==> src/rtl/onn_phase_serializer.sv <==
// onn_phase_serializer
//
// Transmit-side serializer for the 3x5 ONN phase vector. It captures the
// 60-bit parallel phase vector from the oscillator array and sends it one bit
// per clock. The stream is nibble-serial and MSB-first: neuron 0 goes first,
// and phi_in[4k] is bit 3 of neuron k. This is the same format the serial
// pixel loader feeds to control_to_neuron.
//
// Optional feature:
//   ONN_TX_PARITY_EN - when defined, one even-parity bit (the XOR of all 60
//                      captured bits) is appended after bit 59, and `last`
//                      marks that parity bit. When undefined, there is no
//                      parity state or accumulator, and `last` marks bit 59.
//
// Ports:
//   clk         in   rising-edge clock
//   rst         in   synchronous active-high reset
//   load        in   frame request, only honoured while ready=1
//   phi_in      in   [0:FRAME_W-1] phase vector, captured on the accepted load edge
//   ready       out  high only while idle
//   bit_out     out  serial data (0 when idle)
//   bit_valid   out  bit_out carries a frame bit this cycle
//   frame_start out  high with the first bit of a frame
//   last        out  high with the final bit of a frame
//
// All outputs are registered, so there is no combinational input-to-output path.

module onn_phase_serializer #(
  parameter int unsigned N_NEURONS = 15,
  parameter int unsigned PHASE_W   = 4,
  localparam int unsigned FRAME_W  = N_NEURONS * PHASE_W
) (
  input  logic               clk,
  input  logic               rst,
  input  logic               load,
  input  logic [0:FRAME_W-1] phi_in,
  output logic               ready,
  output logic               bit_out,
  output logic               bit_valid,
  output logic               frame_start,
  output logic               last
);

  localparam int unsigned CntW = $clog2(FRAME_W);
  localparam logic [CntW-1:0] LastIdx = CntW'(FRAME_W - 1);
`ifndef ONN_TX_PARITY_EN
  localparam logic [CntW-1:0] PenIdx = CntW'(FRAME_W - 2);
`endif

`ifdef ONN_TX_PARITY_EN
  typedef enum logic [1:0] {StIdle, StShift, StPar} state_e;
`else
  typedef enum logic [0:0] {StIdle, StShift} state_e;
`endif

  state_e              state_q;
  logic [FRAME_W-1:0]  sr_q;
  logic [CntW-1:0]     cnt_q;
  logic                ready_q;
  logic                bit_out_q;
  logic                bit_valid_q;
  logic                frame_start_q;
  logic                last_q;
`ifdef ONN_TX_PARITY_EN
  logic                par_q;
`endif

  // Remap the ascending-indexed port onto a descending vector. This keeps
  // phi_in[i] at sr bit i, so a right shift walks the frame in port order.
  logic [FRAME_W-1:0]  cap_vec;

  always_comb begin
    cap_vec = '0;
    for (int unsigned i = 0; i < FRAME_W; i++) begin
      cap_vec[i] = phi_in[i];
    end
  end

  // cnt_q holds the index of the bit currently on bit_out. Bit 0 is
  // presented straight from the capture edge, so sr_q keeps only the bits
  // still to come.
  always_ff @(posedge clk) begin
    if (rst) begin
      state_q       <= StIdle;
      sr_q          <= '0;
      cnt_q         <= '0;
      ready_q       <= 1'b1;
      bit_out_q     <= 1'b0;
      bit_valid_q   <= 1'b0;
      frame_start_q <= 1'b0;
      last_q        <= 1'b0;
`ifdef ONN_TX_PARITY_EN
      par_q         <= 1'b0;
`endif
    end else begin
      frame_start_q <= 1'b0;
      last_q        <= 1'b0;
      unique case (state_q)
        StIdle: begin
          if (load) begin
            state_q       <= StShift;
            sr_q          <= cap_vec >> 1;
            cnt_q         <= '0;
            ready_q       <= 1'b0;
            bit_out_q     <= cap_vec[0];
            bit_valid_q   <= 1'b1;
            frame_start_q <= 1'b1;
`ifdef ONN_TX_PARITY_EN
            par_q         <= cap_vec[0];
`endif
          end
        end

        StShift: begin
          if (cnt_q == LastIdx) begin
`ifdef ONN_TX_PARITY_EN
            // par_q already covers bits 0..59, including the one just sent.
            state_q     <= StPar;
            bit_out_q   <= par_q;
            bit_valid_q <= 1'b1;
            last_q      <= 1'b1;
`else
            state_q     <= StIdle;
            ready_q     <= 1'b1;
            bit_out_q   <= 1'b0;
            bit_valid_q <= 1'b0;
`endif
          end else begin
            bit_out_q <= sr_q[0];
            sr_q      <= sr_q >> 1;
            cnt_q     <= cnt_q + CntW'(1);
`ifdef ONN_TX_PARITY_EN
            par_q     <= par_q ^ sr_q[0];
`else
            last_q    <= (cnt_q == PenIdx);
`endif
          end
        end

`ifdef ONN_TX_PARITY_EN
        StPar: begin
          state_q     <= StIdle;
          ready_q     <= 1'b1;
          bit_out_q   <= 1'b0;
          bit_valid_q <= 1'b0;
        end
`endif

        default: begin
          state_q     <= StIdle;
          ready_q     <= 1'b1;
          bit_out_q   <= 1'b0;
          bit_valid_q <= 1'b0;
        end
      endcase
    end
  end

  assign ready       = ready_q;
  assign bit_out     = bit_out_q;
  assign bit_valid   = bit_valid_q;
  assign frame_start = frame_start_q;
  assign last        = last_q;

endmodule

==> config.mk <==
export PLATFORM = asap7
export DESIGN_NAME = onn_phase_serializer
export DESIGN_NICKNAME = d
export VERILOG_FILES = /design/src/rtl/onn_phase_serializer.sv
export SDC_FILE = /design/constraint.sdc
export NUM_CORES = 1
export LEC_CHECK = 0
export BUFFER_PORTS_ARGS = -buffer_cell BUFx2_ASAP7_75t_R
export CAP_MARGIN = 20
export CORE_MARGIN = 1
export CORE_UTILIZATION = 50
export CORNER = BC
export CTS_CLUSTER_DIAMETER = 10
export DETAILED_ROUTE_END_ITERATION = 16
export HOLD_SLACK_MARGIN = 10.0
export MAX_ROUTING_LAYER = M5
export PLACE_DENSITY = 0.74
export SLEW_MARGIN = 15
export SYNTH_ARGS = -nofsm -noshare
export SYNTH_HDL_FRONTEND = slang
export SYNTH_SLANG_ARGS = --single-unit
==> constraint.sdc <==
# times in ps, capacitances in fF
create_clock -name clk -period 234 [get_ports clk]
set_clock_uncertainty 10 [all_clocks]
set_input_delay 35.1 -clock clk [delete_from_list [all_inputs] [get_ports clk]]
set_output_delay 35.1 -clock clk [all_outputs]
set_load 1 [all_outputs]
### After elaboration in Yosys (flattened, before gate mapping)

Index checks and enable logic that the tools add are counted.

| cells by class | value |
|---|---|
| add/subtract/negate cells | 1 |
| eq/ne operators | 5 |
| mux-type cells | 18 |
| bitwise gates (word level) | 1 |
| reductions and logical operators | 4 |

Operators with widths:

| cell | number |
|---|---|
| 60-bit two-way mux | 2 |
| 60-bit one-hot mux with 2 select lines | 1 |
| 6-bit equality test (second input constant) | 2 |
| 6-bit two-way mux | 2 |
| 6-bit one-hot mux with 2 select lines | 1 |
| 1-bit two-way mux | 8 |
| 1-bit one-hot mux with 2 select lines | 4 |
| 6-bit by 1-bit adder with 6-bit output (second input constant) | 1 |
| 2-bit inequality test (second input constant) | 2 |
| 2-bit AND reduction | 2 |
| 3-bit OR reduction | 1 |
| 2-bit by 1-bit inequality test with 1-bit output (second input constant) | 1 |
| 2-bit OR reduction | 1 |
| 1-bit inverter | 1 |

| storage, ports and cells | value |
|---|---|
| bits in registers | 72 |
| input bits | 63 |
| output and inout bits | 5 |
| word-level logic and storage cells | 37 |

### Longest topological paths before layout

Gate-level depths: netlist (run 1).

| depth | value |
|---|---|
| depth in word-level cells | 3 |
| mapped depth | 8 |
| mapped depth without buffers | 4 |

### Least setup slack after synthesis (run 1)

OpenSTA, ideal clock, no wires.

| path | value |
|---|---|
| kind | register to register |
| start point | reg cnt_q[0] |
| end point | reg cnt_q[3] |
| library setup time | 14.5 ps |
| data arrival time | 189.3 ps |
| data required time | 209.5 ps |
| path slack | 20.3 ps |
| stages on the path, launching flop included | 9 |
| buffers on the path | 4 |
| period minus slack after synthesis | 213.7 ps |
| cell sequence | DFFHQNx1 BUFx4f OR3x1 OR5x1 BUFx3 AO21x2 BUFx12f BUFx12f AOI22x1 |

| between the ends | value |
|---|---|
| word-level cells in the longest chain between the ends | 3 |
| elaborated cells between the ends (all ways) | 6 |
| classes of those cells | add/sub (1); eq/ne (2); mux (2); reduce/logical (1) |

RTL lines:

| element | line | RTL |
|---|---|---|
| from (decl) | 58 | `logic [CntW-1:0] cnt_q;` |
| from (signal assigned) | 131 | `cnt_q <= cnt_q + CntW'(1);` |
| 6-bit by 1-bit adder with 6-bit output / 6-bit equality test (equally long branches) | 131, 115 |  |
| 6-bit two-way mux / 2-bit inequality test (equally long branches) | n/a |  |
| 6-bit one-hot mux with 2 select lines / 2-bit AND reduction (equally long branches) | n/a |  |

Parallel ways exist; a longest one is shown, timed or not. The select of a mux whose other input is x is not followed.
A chain may end at the register's enable or synchronous reset.

### Final worst setup path (run 1)

| path | value |
|---|---|
| start point | reg state_q |
| end point | reg sr_q[54] |

| between the ends | value |
|---|---|
| word-level cells in the longest chain between the ends | 3 |
| elaborated cells between the ends (all ways) | 5 |
| classes of those cells | eq/ne (2); mux (1); bitwise (1); reduce/logical (1) |

RTL lines:

| element | line | RTL |
|---|---|---|
| from (decl) | 56 | `state_e state_q;` |
| from (signal assigned) | 84 | `state_q <= StIdle;` |
| from (signal assigned) | 101 | `state_q <= StShift;` |
| from (signal assigned) | 123 | `state_q <= StIdle;` |
| 1-bit inverter | n/a |  |
| 2-bit inequality test (no source line) | n/a |  |
| 2-bit AND reduction (no source line) | n/a |  |
| to (signal assigned) | 102 | `sr_q <= cap_vec >> 1;` |
| to (signal assigned) | 130 | `sr_q <= sr_q >> 1;` |
| to (decl) | 57 | `logic [FRAME_W-1:0] sr_q;` |

Parallel ways exist; a longest one is shown, timed or not.

==> impl_metrics.env, run 1 <==
export IMPL_power_leakage_nw=36.2
export IMPL_final_common_cell="BUFx2"
export IMPL_status="finished clean"
export IMPL_cp_arrival_ps=239
export IMPL_yosys_area_top_type="DFFHQNx1"
export IMPL_cts_buffer_depth=2
export IMPL_numCtsBuffers=9
export IMPL_vias_per_cell=6.17
export IMPL_cp_required_ps=260
export IMPL_post_cts_resized=0
export IMPL_root_buffer="BUFx2"
export IMPL_ys_top_cells_by_area="DFFHQNx1 (42%), OAI22x1 (17%), OA21x2 (12%), NAND2x1 (11%), BUFx12f (3.7%)"
export IMPL_worstHoldPathType="in -> reg"
export IMPL_initial_core_util=0.511
export IMPL_h_tree_depth=3
export IMPL_placement_rows=36
export IMPL_grt_overflow_total=0
export IMPL_crit_path_end_kind="flip-flop"
export IMPL_place_port_buffers=67
export IMPL_die_h_microns=11.9
export IMPL_rsz0062_at_grt="no"
export IMPL_cts_tree="built"
export IMPL_drive_above_1_share=0.556
export IMPL_ys_types=26
export IMPL_grt_pass1_vias=3517
export IMPL_drv_cap=0
export IMPL_wl_per_cell_microns=1.47
export IMPL_crit_path_start_kind="flip-flop"
export IMPL_final_cell_mix="BUFx2 (190), DFFHQNx1 (70), NAND2x1 (64), OA21x2 (60), OAI22x1 (58)"
export IMPL_worst_pin_slew_ps=98.0
export IMPL_drt_wl_total_microns=863
export IMPL_ys_seq_area_frac=0.422
export IMPL_p_per_area_nw_per_um2=16000
export IMPL_die_area_sq_um=142
export IMPL_synth_avg_cell_area_sq_um=0.148
export IMPL_netlist_area_leader_share=0.422
export IMPL_slew_headroom=0.694
export IMPL_dpl_hpwl_microns=562
export IMPL_nNetsFinal=572
export IMPL_crit_fanout=11
export IMPL_setup_viol=0
export IMPL_syn_to_final_growth_pct=29.9
export IMPL_vias=3613
export IMPL_synth_area_sq_um=49.1
export IMPL_ys_seq_elements=71
export IMPL_fmax_mhz=4680
export IMPL_whs_ps=11.7
export IMPL_fillers=519
export IMPL_gp_congestion=0.540
export IMPL_num_io_pins=68
export IMPL_die_x_microns=11.9
export IMPL_core_sq_um=96.1
export IMPL_drc=0
export IMPL_drv_slew=0
export IMPL_firstDrtPassIters=2
export IMPL_grt_start_max_net_pins=76
export IMPL_seqCellArea_sq_um=20.7
export IMPL_cts_num_sinks=71
export IMPL_fin_crit_sh=0.913
export IMPL_grt_pass1_wl_mm=1.49
export IMPL_hold_violations=0
export IMPL_clk_latency_ps=48
export IMPL_fin_crit_ps=214
export IMPL_peakVddDrop_mv=4.51
export IMPL_ant_nets=0
export IMPL_synthCells=331
export IMPL_yosys_warnings=1
export IMPL_path_clk_slew_ps=30
export IMPL_antenna_cells=0
export IMPL_final_util=0.664
export IMPL_drt_iter0_drc=39
export IMPL_grtUsageTotal=0.105
export IMPL_critPathKind="reg -> reg"
export IMPL_tns_ps=0
export IMPL_multi_input_area_sq_um=23.8
export IMPL_synth_nets=394
## synthesized netlist by cell type
| library cell | number |
|---|---|
| INVx1 | 15 |
| OA211x2 | 3 |
| OR3x1 | 4 |
| AO33x2 | 1 |
| BUFx6f | 2 |
| OR4x1 | 2 |
| OAI22x1 | 58 |
| AOI21x1 | 1 |
| NAND2x1 | 64 |
| AOI22x1 | 2 |
| OA21x2 | 60 |
| AND2x2 | 4 |
| NOR2x1 | 3 |
| XNOR2x2 | 1 |
| AO21x1 | 2 |
| AO32x1 | 1 |
| AO21x2 | 1 |
| BUFx4f | 2 |
| OR5x1 | 2 |
| NAND3x1 | 1 |
| BUFx2 | 14 |
| NAND3x2 | 1 |
| BUFx3 | 6 |
| OAI21x1 | 3 |
| DFFHQNx1 | 71 |
| BUFx12f | 7 |
## sequential cells by signal (all words and copies together), names as in the netlist
name         cells
ready            1
sr_q            59
cnt_q            6
last             1
bit_out          1
bit_valid        1
state_q          1
frame_start      1
## power breakdown
part	total, mW	switching (mW)	internal (mW)
clock	0.269	0.192	0.0770
combinational	0.235	0.108	0.127
sequential	0.518	0.0230	0.495
## what timing repair did
item                                   in CTS  in global routing
setup endpoints to repair                   0                  0
hold buffers                              101                 13
setup buffers                               0                  0
endpoints found under the hold margin      64                 13
## through the flow
stage	power, mW	cell area [sq um]	instances	setup slack [ps]
after floorplan	0.699	49.1	331	20.3
after global placement	0.728	54.1	456	25.5
after detailed placement	0.729	54.1	456	23.2
after CTS	1.02	62.8	573	21.1
after global routing	1.05	63.8	586	15.5
final	1.02	63.8	586	20.3
## critical path: stages (launching register included)
cell and delay (ps):
DFFHQNx3 56, OR3x1 25, OR5x1 36, AO21x2 29, BUFx3 30, OAI22x1 13
## final cells by class
class	instances	share of cell area
clock inverter	7	0.0110
timing repair buffer	198	0.237
clock buffer	9	0.0103
multi-input combinational	214	0.374
tap	72	0.0329
inverter	15	0.0103
sequential	71	0.325
## metal layers
layer / vias to the layer above / GRT usage / wire length, microns
M1: 1521 / - / -
M2: 1898 / 0.169 / 347
M3: 149 / 0.163 / 419
M4: 45 / 0.0246 / 56
M5: 0 / 0.0353 / 39
M6: 0 / - / 0
M7: - / - / 0
## worst paths after layout
| path | start | to | slack [ps] | cells past startpoint |
|---|---|---|---|---|
| min | phi_in[23] | sr_q[22] | 12 | 5 |
| max | state_q | sr_q[54] | 20 | 5 |
| max reg2reg | state_q | sr_q[54] | 20 | 5 |
| min reg2reg | sr_q[24] | sr_q[24] | 25 | 1 |
## cells by family after synthesis
kind of cell / Yosys count / share of synthesized area
AOI/OAI and AO/OA: 132 / 0.330
and+or+nand+nor: 81 / 0.152
xor gates and xnor gates: 1 / 0.00327
DFF: 71 / 0.422
buffers and inverters: 46 / 0.0929
No activity file was read; power rests on OpenSTA's default activity.
==> run 2, diff against run 1 <==
--- a/config.mk
+++ b/config.mk
@@ -5,7 +5,7 @@
 export SDC_FILE = /design/constraint.sdc
 export NUM_CORES = 1
 export LEC_CHECK = 0
-export BUFFER_PORTS_ARGS = -buffer_cell BUFx2_ASAP7_75t_R
+export BUFFER_PORTS_ARGS = -buffer_cell BUFx4_ASAP7_75t_R
 export CAP_MARGIN = 20
 export CORE_MARGIN = 1
 export CORE_UTILIZATION = 50
==> impl_metrics.env, run 2 (synthesis results as in run 1) <==
export IMPL_status="complete, but fails checks"
export IMPL_violations="setup timing"
export IMPL_cts_num_sinks=71
export IMPL_initial_core_util=0.511
export IMPL_ant_nets=0
export IMPL_drc=0
export IMPL_setup_viol=5
export IMPL_fmax_mhz=4190
export IMPL_p_switching_mw=0.291
export IMPL_p_per_area_nw_per_um2=16400
export IMPL_antenna_cells=0
export IMPL_reg2reg_slack_ps=-5
export IMPL_path_clk_slew_ps=27
export IMPL_crit_chain="OR3x1, OR5x1, AO21x2, BUFx10, AOI22x1"
export IMPL_critPathKind="reg -> reg"
export IMPL_grt_start_max_net_pins=67
export IMPL_slowest_stage="DFFHQNx3"
export IMPL_largest_register="sr_q"
export IMPL_holdPathStages=4
export IMPL_grt_overflow_total=0
export IMPL_tns_ps=-7.59
export IMPL_power_leakage_nw=35.6
export IMPL_die_x_microns=11.9
export IMPL_slowest_delay_ps=56
export IMPL_wl_m2_microns=325
export IMPL_gp_congestion=0.518
export IMPL_num_io_pins=68
export IMPL_fillers=500
export IMPL_vias=3362
export IMPL_wl_m4_microns=49
export IMPL_worst_slack_ps=-4.62
export IMPL_cp_required_ps=256
export IMPL_core_sq_um=96.1
export IMPL_drt_wl_total_microns=817
export IMPL_drive_above_1_share=0.502
export IMPL_nNetsFinal=517
export IMPL_dpl_hpwl_microns=546
export IMPL_vias_per_cell=6.34
export IMPL_placement_rows=36
export IMPL_grt_pass1_wl_mm=1.41
export IMPL_hold_violations=0
export IMPL_crit_path_end_kind="flip-flop"
export IMPL_cts_buffer_depth=2
export IMPL_numCtsBuffers=9
export IMPL_grtUsageTotal=0.0990
export IMPL_final_cell_mix="BUFx2 (72), DFFHQNx1 (70), BUFx4 (67), NAND2x1 (64), OA21x2 (60)"
export IMPL_worstHoldPathType="in -> reg"
export IMPL_final_area_sq_um=61.5
export IMPL_r2r_end="cnt_q[2]"
export IMPL_wl_m3_microns=395
export IMPL_fin_crit_ps=239
export IMPL_p_int_mw=0.714
export IMPL_die_h_microns=11.9
export IMPL_combPwrFrac=0.228
export IMPL_whs_endpoint="cnt_q[4]"
export IMPL_min_delay_start="rst"
export IMPL_wl_per_cell_microns=1.54
export IMPL_cts_tree="built"
export IMPL_drv_slew=0
export IMPL_worst_pin_slew_ps=136
export IMPL_crit_fanout=31
export IMPL_final_common_cell="BUFx2"
export IMPL_crit_path_start_kind="flip-flop"
export IMPL_reg_top3="sr_q x59, cnt_q x6"
export IMPL_power_total_mw=1.01
export IMPL_fin_crit_sh=1.02
export IMPL_largest_register_ff_count=59
export IMPL_syn_to_final_growth_pct=25.2
export IMPL_reg2reg_depth=5
export IMPL_peakVddDrop_mv=5.10
export IMPL_swShare=0.290
export IMPL_die_area_sq_um=142
export IMPL_grt_pass1_vias=3334
export IMPL_root_buffer="BUFx2"
export IMPL_h_tree_depth=3
export IMPL_clk_latency_ps=46
export IMPL_slew_headroom=0.574
export IMPL_place_port_buffers=67
export IMPL_clockPowerShare=0.257
export IMPL_p_seq_frac=0.515
export IMPL_placed_cell_area_sq_um=55.4
export IMPL_firstDrtPassIters=3
export IMPL_drt_iter0_drc=55
export IMPL_cp_arrival_ps=261
export IMPL_r2r_start="state_q"
export IMPL_drv_cap=0
## run 2: critical path, delay by kind of cell (launching register included)
kind                   cells  cell delay [ps]
and+or+nand+nor            2               70
DFF                        1               56
AOI/OAI and AO/OA          2               47
buffers and inverters      1               24
## run 2: metrics by stage
| step | hold slack (ps) | cells | worst slack, ps | utilization |
|---|---|---|---|---|
| CTS | 13.5 | 528 | 1.09 | 0.638 |
| global route | 12.0 | 530 | -8.07 | 0.640 |
| detailed placement | 24.6 | 450 | 9.57 | 0.576 |
| floorplan | 23.6 | 331 | 20.3 | - |
| finish | 15.4 | 530 | -4.62 | 0.640 |
| global placement | 24.4 | 450 | 13.3 | 0.576 |
## run 2: worst max path at each step
stage | startpoint | endpoint | slack (ps) | depth (start not counted)
floorplan | cnt_q[0] | cnt_q[3] | 20 | 8
global placement | state_q | cnt_q[3] | 13 | 5
detailed placement | state_q | cnt_q[3] | 10 | 5
CTS | state_q | cnt_q[3] | 1 | 5
global route | state_q | cnt_q[2] | -8 | 5
finish | state_q | cnt_q[2] | -5 | 5
## run 2: power groups by stage
stage	Combinational [mW]	Clock (mW)	Sequential, mW
after floorplan	0.167	0	0.532
after global placement	0.203	0	0.535
after detailed placement	0.203	0	0.536
after CTS	0.227	0.264	0.518
after global routing	0.239	0.278	0.520
final	0.229	0.259	0.518
## run 2: area by class of cell
cell class / instances / area [sq um] / area share
Timing Repair Buffer: 143 / 12.9 / 0.210
Inverter: 15 / 0.656 / 0.0107
Clock buffer: 10 / 0.889 / 0.0145
Multi-Input combinational cell: 214 / 23.8 / 0.388
Clock inverter: 5 / 0.394 / 0.00640
Tap cell: 72 / 2.10 / 0.0341
Sequential cell: 71 / 20.7 / 0.337
## run 2: layer usage
metal	share of wire	vias up	GRT usage
M1	-	1410	-
M2	0.40	1774	0.166
M3	0.48	134	0.149
M4	0.060	44	0.0220
M5	0.055	0	0.0341
M6	0	0	-
M7	0	-	-
## run 2: repair_timing
item / in CTS / in global routing
gates resized for setup: 0 / 2
endpoints found under the hold margin: 62 / 0
endpoints found under the setup margin: 0 / 21
setup buffers: 0 / 2
hold buffers: 63 / 0
==> run 3, diff against run 2 <==
--- a/config.mk
+++ b/config.mk
@@ -7,14 +7,17 @@
 export LEC_CHECK = 0
 export BUFFER_PORTS_ARGS = -buffer_cell BUFx4_ASAP7_75t_R
 export CAP_MARGIN = 20
+export CELL_PAD_IN_SITES_DETAIL_PLACEMENT = 2
+export CELL_PAD_IN_SITES_GLOBAL_PLACEMENT = 2
 export CORE_MARGIN = 1
-export CORE_UTILIZATION = 50
+export CORE_UTILIZATION = 38
 export CORNER = BC
 export CTS_CLUSTER_DIAMETER = 10
 export DETAILED_ROUTE_END_ITERATION = 16
 export HOLD_SLACK_MARGIN = 10.0
 export MAX_ROUTING_LAYER = M5
-export PLACE_DENSITY = 0.74
+export PLACE_DENSITY_LB_ADDON = 0.1
+export RECOVER_POWER = 25
 export SLEW_MARGIN = 15
 export SYNTH_ARGS = -nofsm -noshare
 export SYNTH_HDL_FRONTEND = slang
==> impl_metrics.env, run 3 (synthesis results as in run 1) <==
export IMPL_wl_per_cell_microns=1.82
export IMPL_core_sq_um=126
export IMPL_post_cts_resized=0
export IMPL_final_cell_mix="BUFx4 (76), DFFHQNx1 (70), BUFx2 (68), NAND2x1 (64), OA21x2 (60)"
export IMPL_hold_violations=0
export IMPL_power_leakage_nw=36.4
export IMPL_slew_headroom=0.555
export IMPL_tns_ps=0
export IMPL_worst_slack_ps=10.7
export IMPL_cts_buffer_depth=2
export IMPL_numCtsBuffers=9
export IMPL_vias=3454
export IMPL_antenna_cells=0
export IMPL_rsz0062_at_grt="no"
export IMPL_cp_arrival_ps=247
export IMPL_crit_path_start_kind="flip-flop"
export IMPL_placed_cells=465
export IMPL_path_clk_slew_ps=17
export IMPL_grt_pass1_wl_mm=1.67
export IMPL_die_h_microns=13.4
export IMPL_drt_wl_total_microns=986
export IMPL_cp_top_family="simple AND/OR/NAND/NOR gates"
export IMPL_drv_slew=0
export IMPL_worstHoldPathType="in -> reg"
export IMPL_die_area_sq_um=179
export IMPL_critPathKind="reg -> reg"
export IMPL_clk_latency_ps=46
export IMPL_grt_pass1_vias=3541
export IMPL_status="finished clean"
export IMPL_seqCellArea_sq_um=20.7
export IMPL_place_port_buffers=67
export IMPL_p_per_area_nw_per_um2=17300
export IMPL_root_buffer="BUFx4"
export IMPL_finalNonFillerCells=543
export IMPL_fillers=821
export IMPL_grt_overflow_total=0
export IMPL_cts_num_sinks=71
export IMPL_gp_congestion=0.532
export IMPL_setup_viol=0
export IMPL_initial_core_util=0.391
export IMPL_largest_register_ff_count=59
export IMPL_multi_input_area_sq_um=23.8
export IMPL_grtUsageTotal=0.0940
export IMPL_peakVddDrop_mv=4.51
export IMPL_crit_path_end_kind="flip-flop"
export IMPL_fmax_mhz=4480
export IMPL_num_io_pins=68
export IMPL_ant_nets=0
export IMPL_drv_cap=0
export IMPL_cts_tree="built"
export IMPL_final_common_cell="BUFx4"
export IMPL_slowest_stage="DFFHQNx3"
export IMPL_grt_start_max_net_pins=85
export IMPL_slowest_delay_ps=54
export IMPL_path_buf_inv=1
export IMPL_cts_setup_buffers=0
export IMPL_cp_required_ps=258
export IMPL_die_x_microns=13.4
export IMPL_nNetsFinal=519
export IMPL_vias_per_cell=6.36
export IMPL_worst_pin_slew_ps=143
export IMPL_reg_top3="sr_q x59, cnt_q x6"
export IMPL_firstDrtPassIters=3
export IMPL_crit_fanout=14
export IMPL_dpl_hpwl_microns=655
export IMPL_h_tree_depth=3
export IMPL_drt_iter0_drc=92
export IMPL_drive_above_1_share=0.505
export IMPL_largest_register="sr_q"
export IMPL_fin_crit_sh=0.954
export IMPL_dp_slack_ps=14.5
export IMPL_syn_to_final_growth_pct=27.3
export IMPL_crit_chain="OR3x1, OR5x1, AO21x2, BUFx6f, OAI22x1"
export IMPL_placement_rows=41
export IMPL_drc=0
export IMPL_fin_crit_ps=223
[run 3: changes by cell type in the layout (fill, tap and decap cells not counted)]
cell | before | now
BUFx12 | 1 | 2
BUFx6f | 3 | 7
BUFx10 | 1 | 0
INVx3 | 4 | 2
BUFx4f | 1 | 0
BUFx4 | 67 | 76
BUFx2 | 72 | 68
BUFx3 | 8 | 6
INVx5 | 1 | 0
[run 3: path summary, 6_finish.rpt]
check	from	endpoint	slack, ps	depth (start not counted)
min	load	frame_start	15	3
max	state_q	sr_q[11]	11	5
max reg2reg	state_q	sr_q[11]	11	5
min reg2reg	sr_q[10]	sr_q[10]	25	1
[run 3: power breakdown]
part / internal [mW] / switching [mW]
logic: 0.128 / 0.105
registers: 0.497 / 0.0231
clock network: 0.170 / 0.158
total: 0.794 / 0.286
[run 3: stage by stage]
stage | hold slack [ps] | power (mW) | cell area, sq um | utilization
6_report | 14.7 | 1.08 | 62.5 | 0.498
2_1_floorplan | 23.6 | 0.699 | 49.1 | -
4_1_cts | 14.1 | 1.09 | 62.5 | 0.498
3_5_place_dp | 24.8 | 0.747 | 56.3 | 0.448
5_1_grt | 13.2 | 1.11 | 62.5 | 0.498
3_3_place_gp | 24.3 | 0.745 | 56.3 | 0.448
[run 3: area by class of cell]
| cell class | instances | share of cell area |
|---|---|---|
| clock inverter | 2 | 0.00233 |
| sequential | 71 | 0.332 |
| tap | 82 | 0.0383 |
| inverter | 15 | 0.0105 |
| multi-input combinational | 214 | 0.381 |
| clock buffer | 14 | 0.0257 |
| timing repair buffer | 145 | 0.210 |
[run 3: worst reg2reg max path: stages, from the launching register on]
cell      delay (ps)
DFFHQNx3          54
OR3x1             25
OR5x1             36
AO21x2            37
BUFx6f            33
OAI22x1           16
[run 3: metal layers]
layer	wire length [microns]	part of all wire	vias up	GRT usage
M2	402	0.41	1871	0.160
M5	61	0.062	0	0.0323
M6	0	0	0	-
M7	0	0	-	-
M3	474	0.48	117	0.140
M4	47	0.048	51	0.0213
M1	-	-	1415	-
[run 3: timing repair]
action,CTS,global route
endpoints found under the setup margin,0,0
hold buffers,62,0
endpoints found under the hold margin,61,0
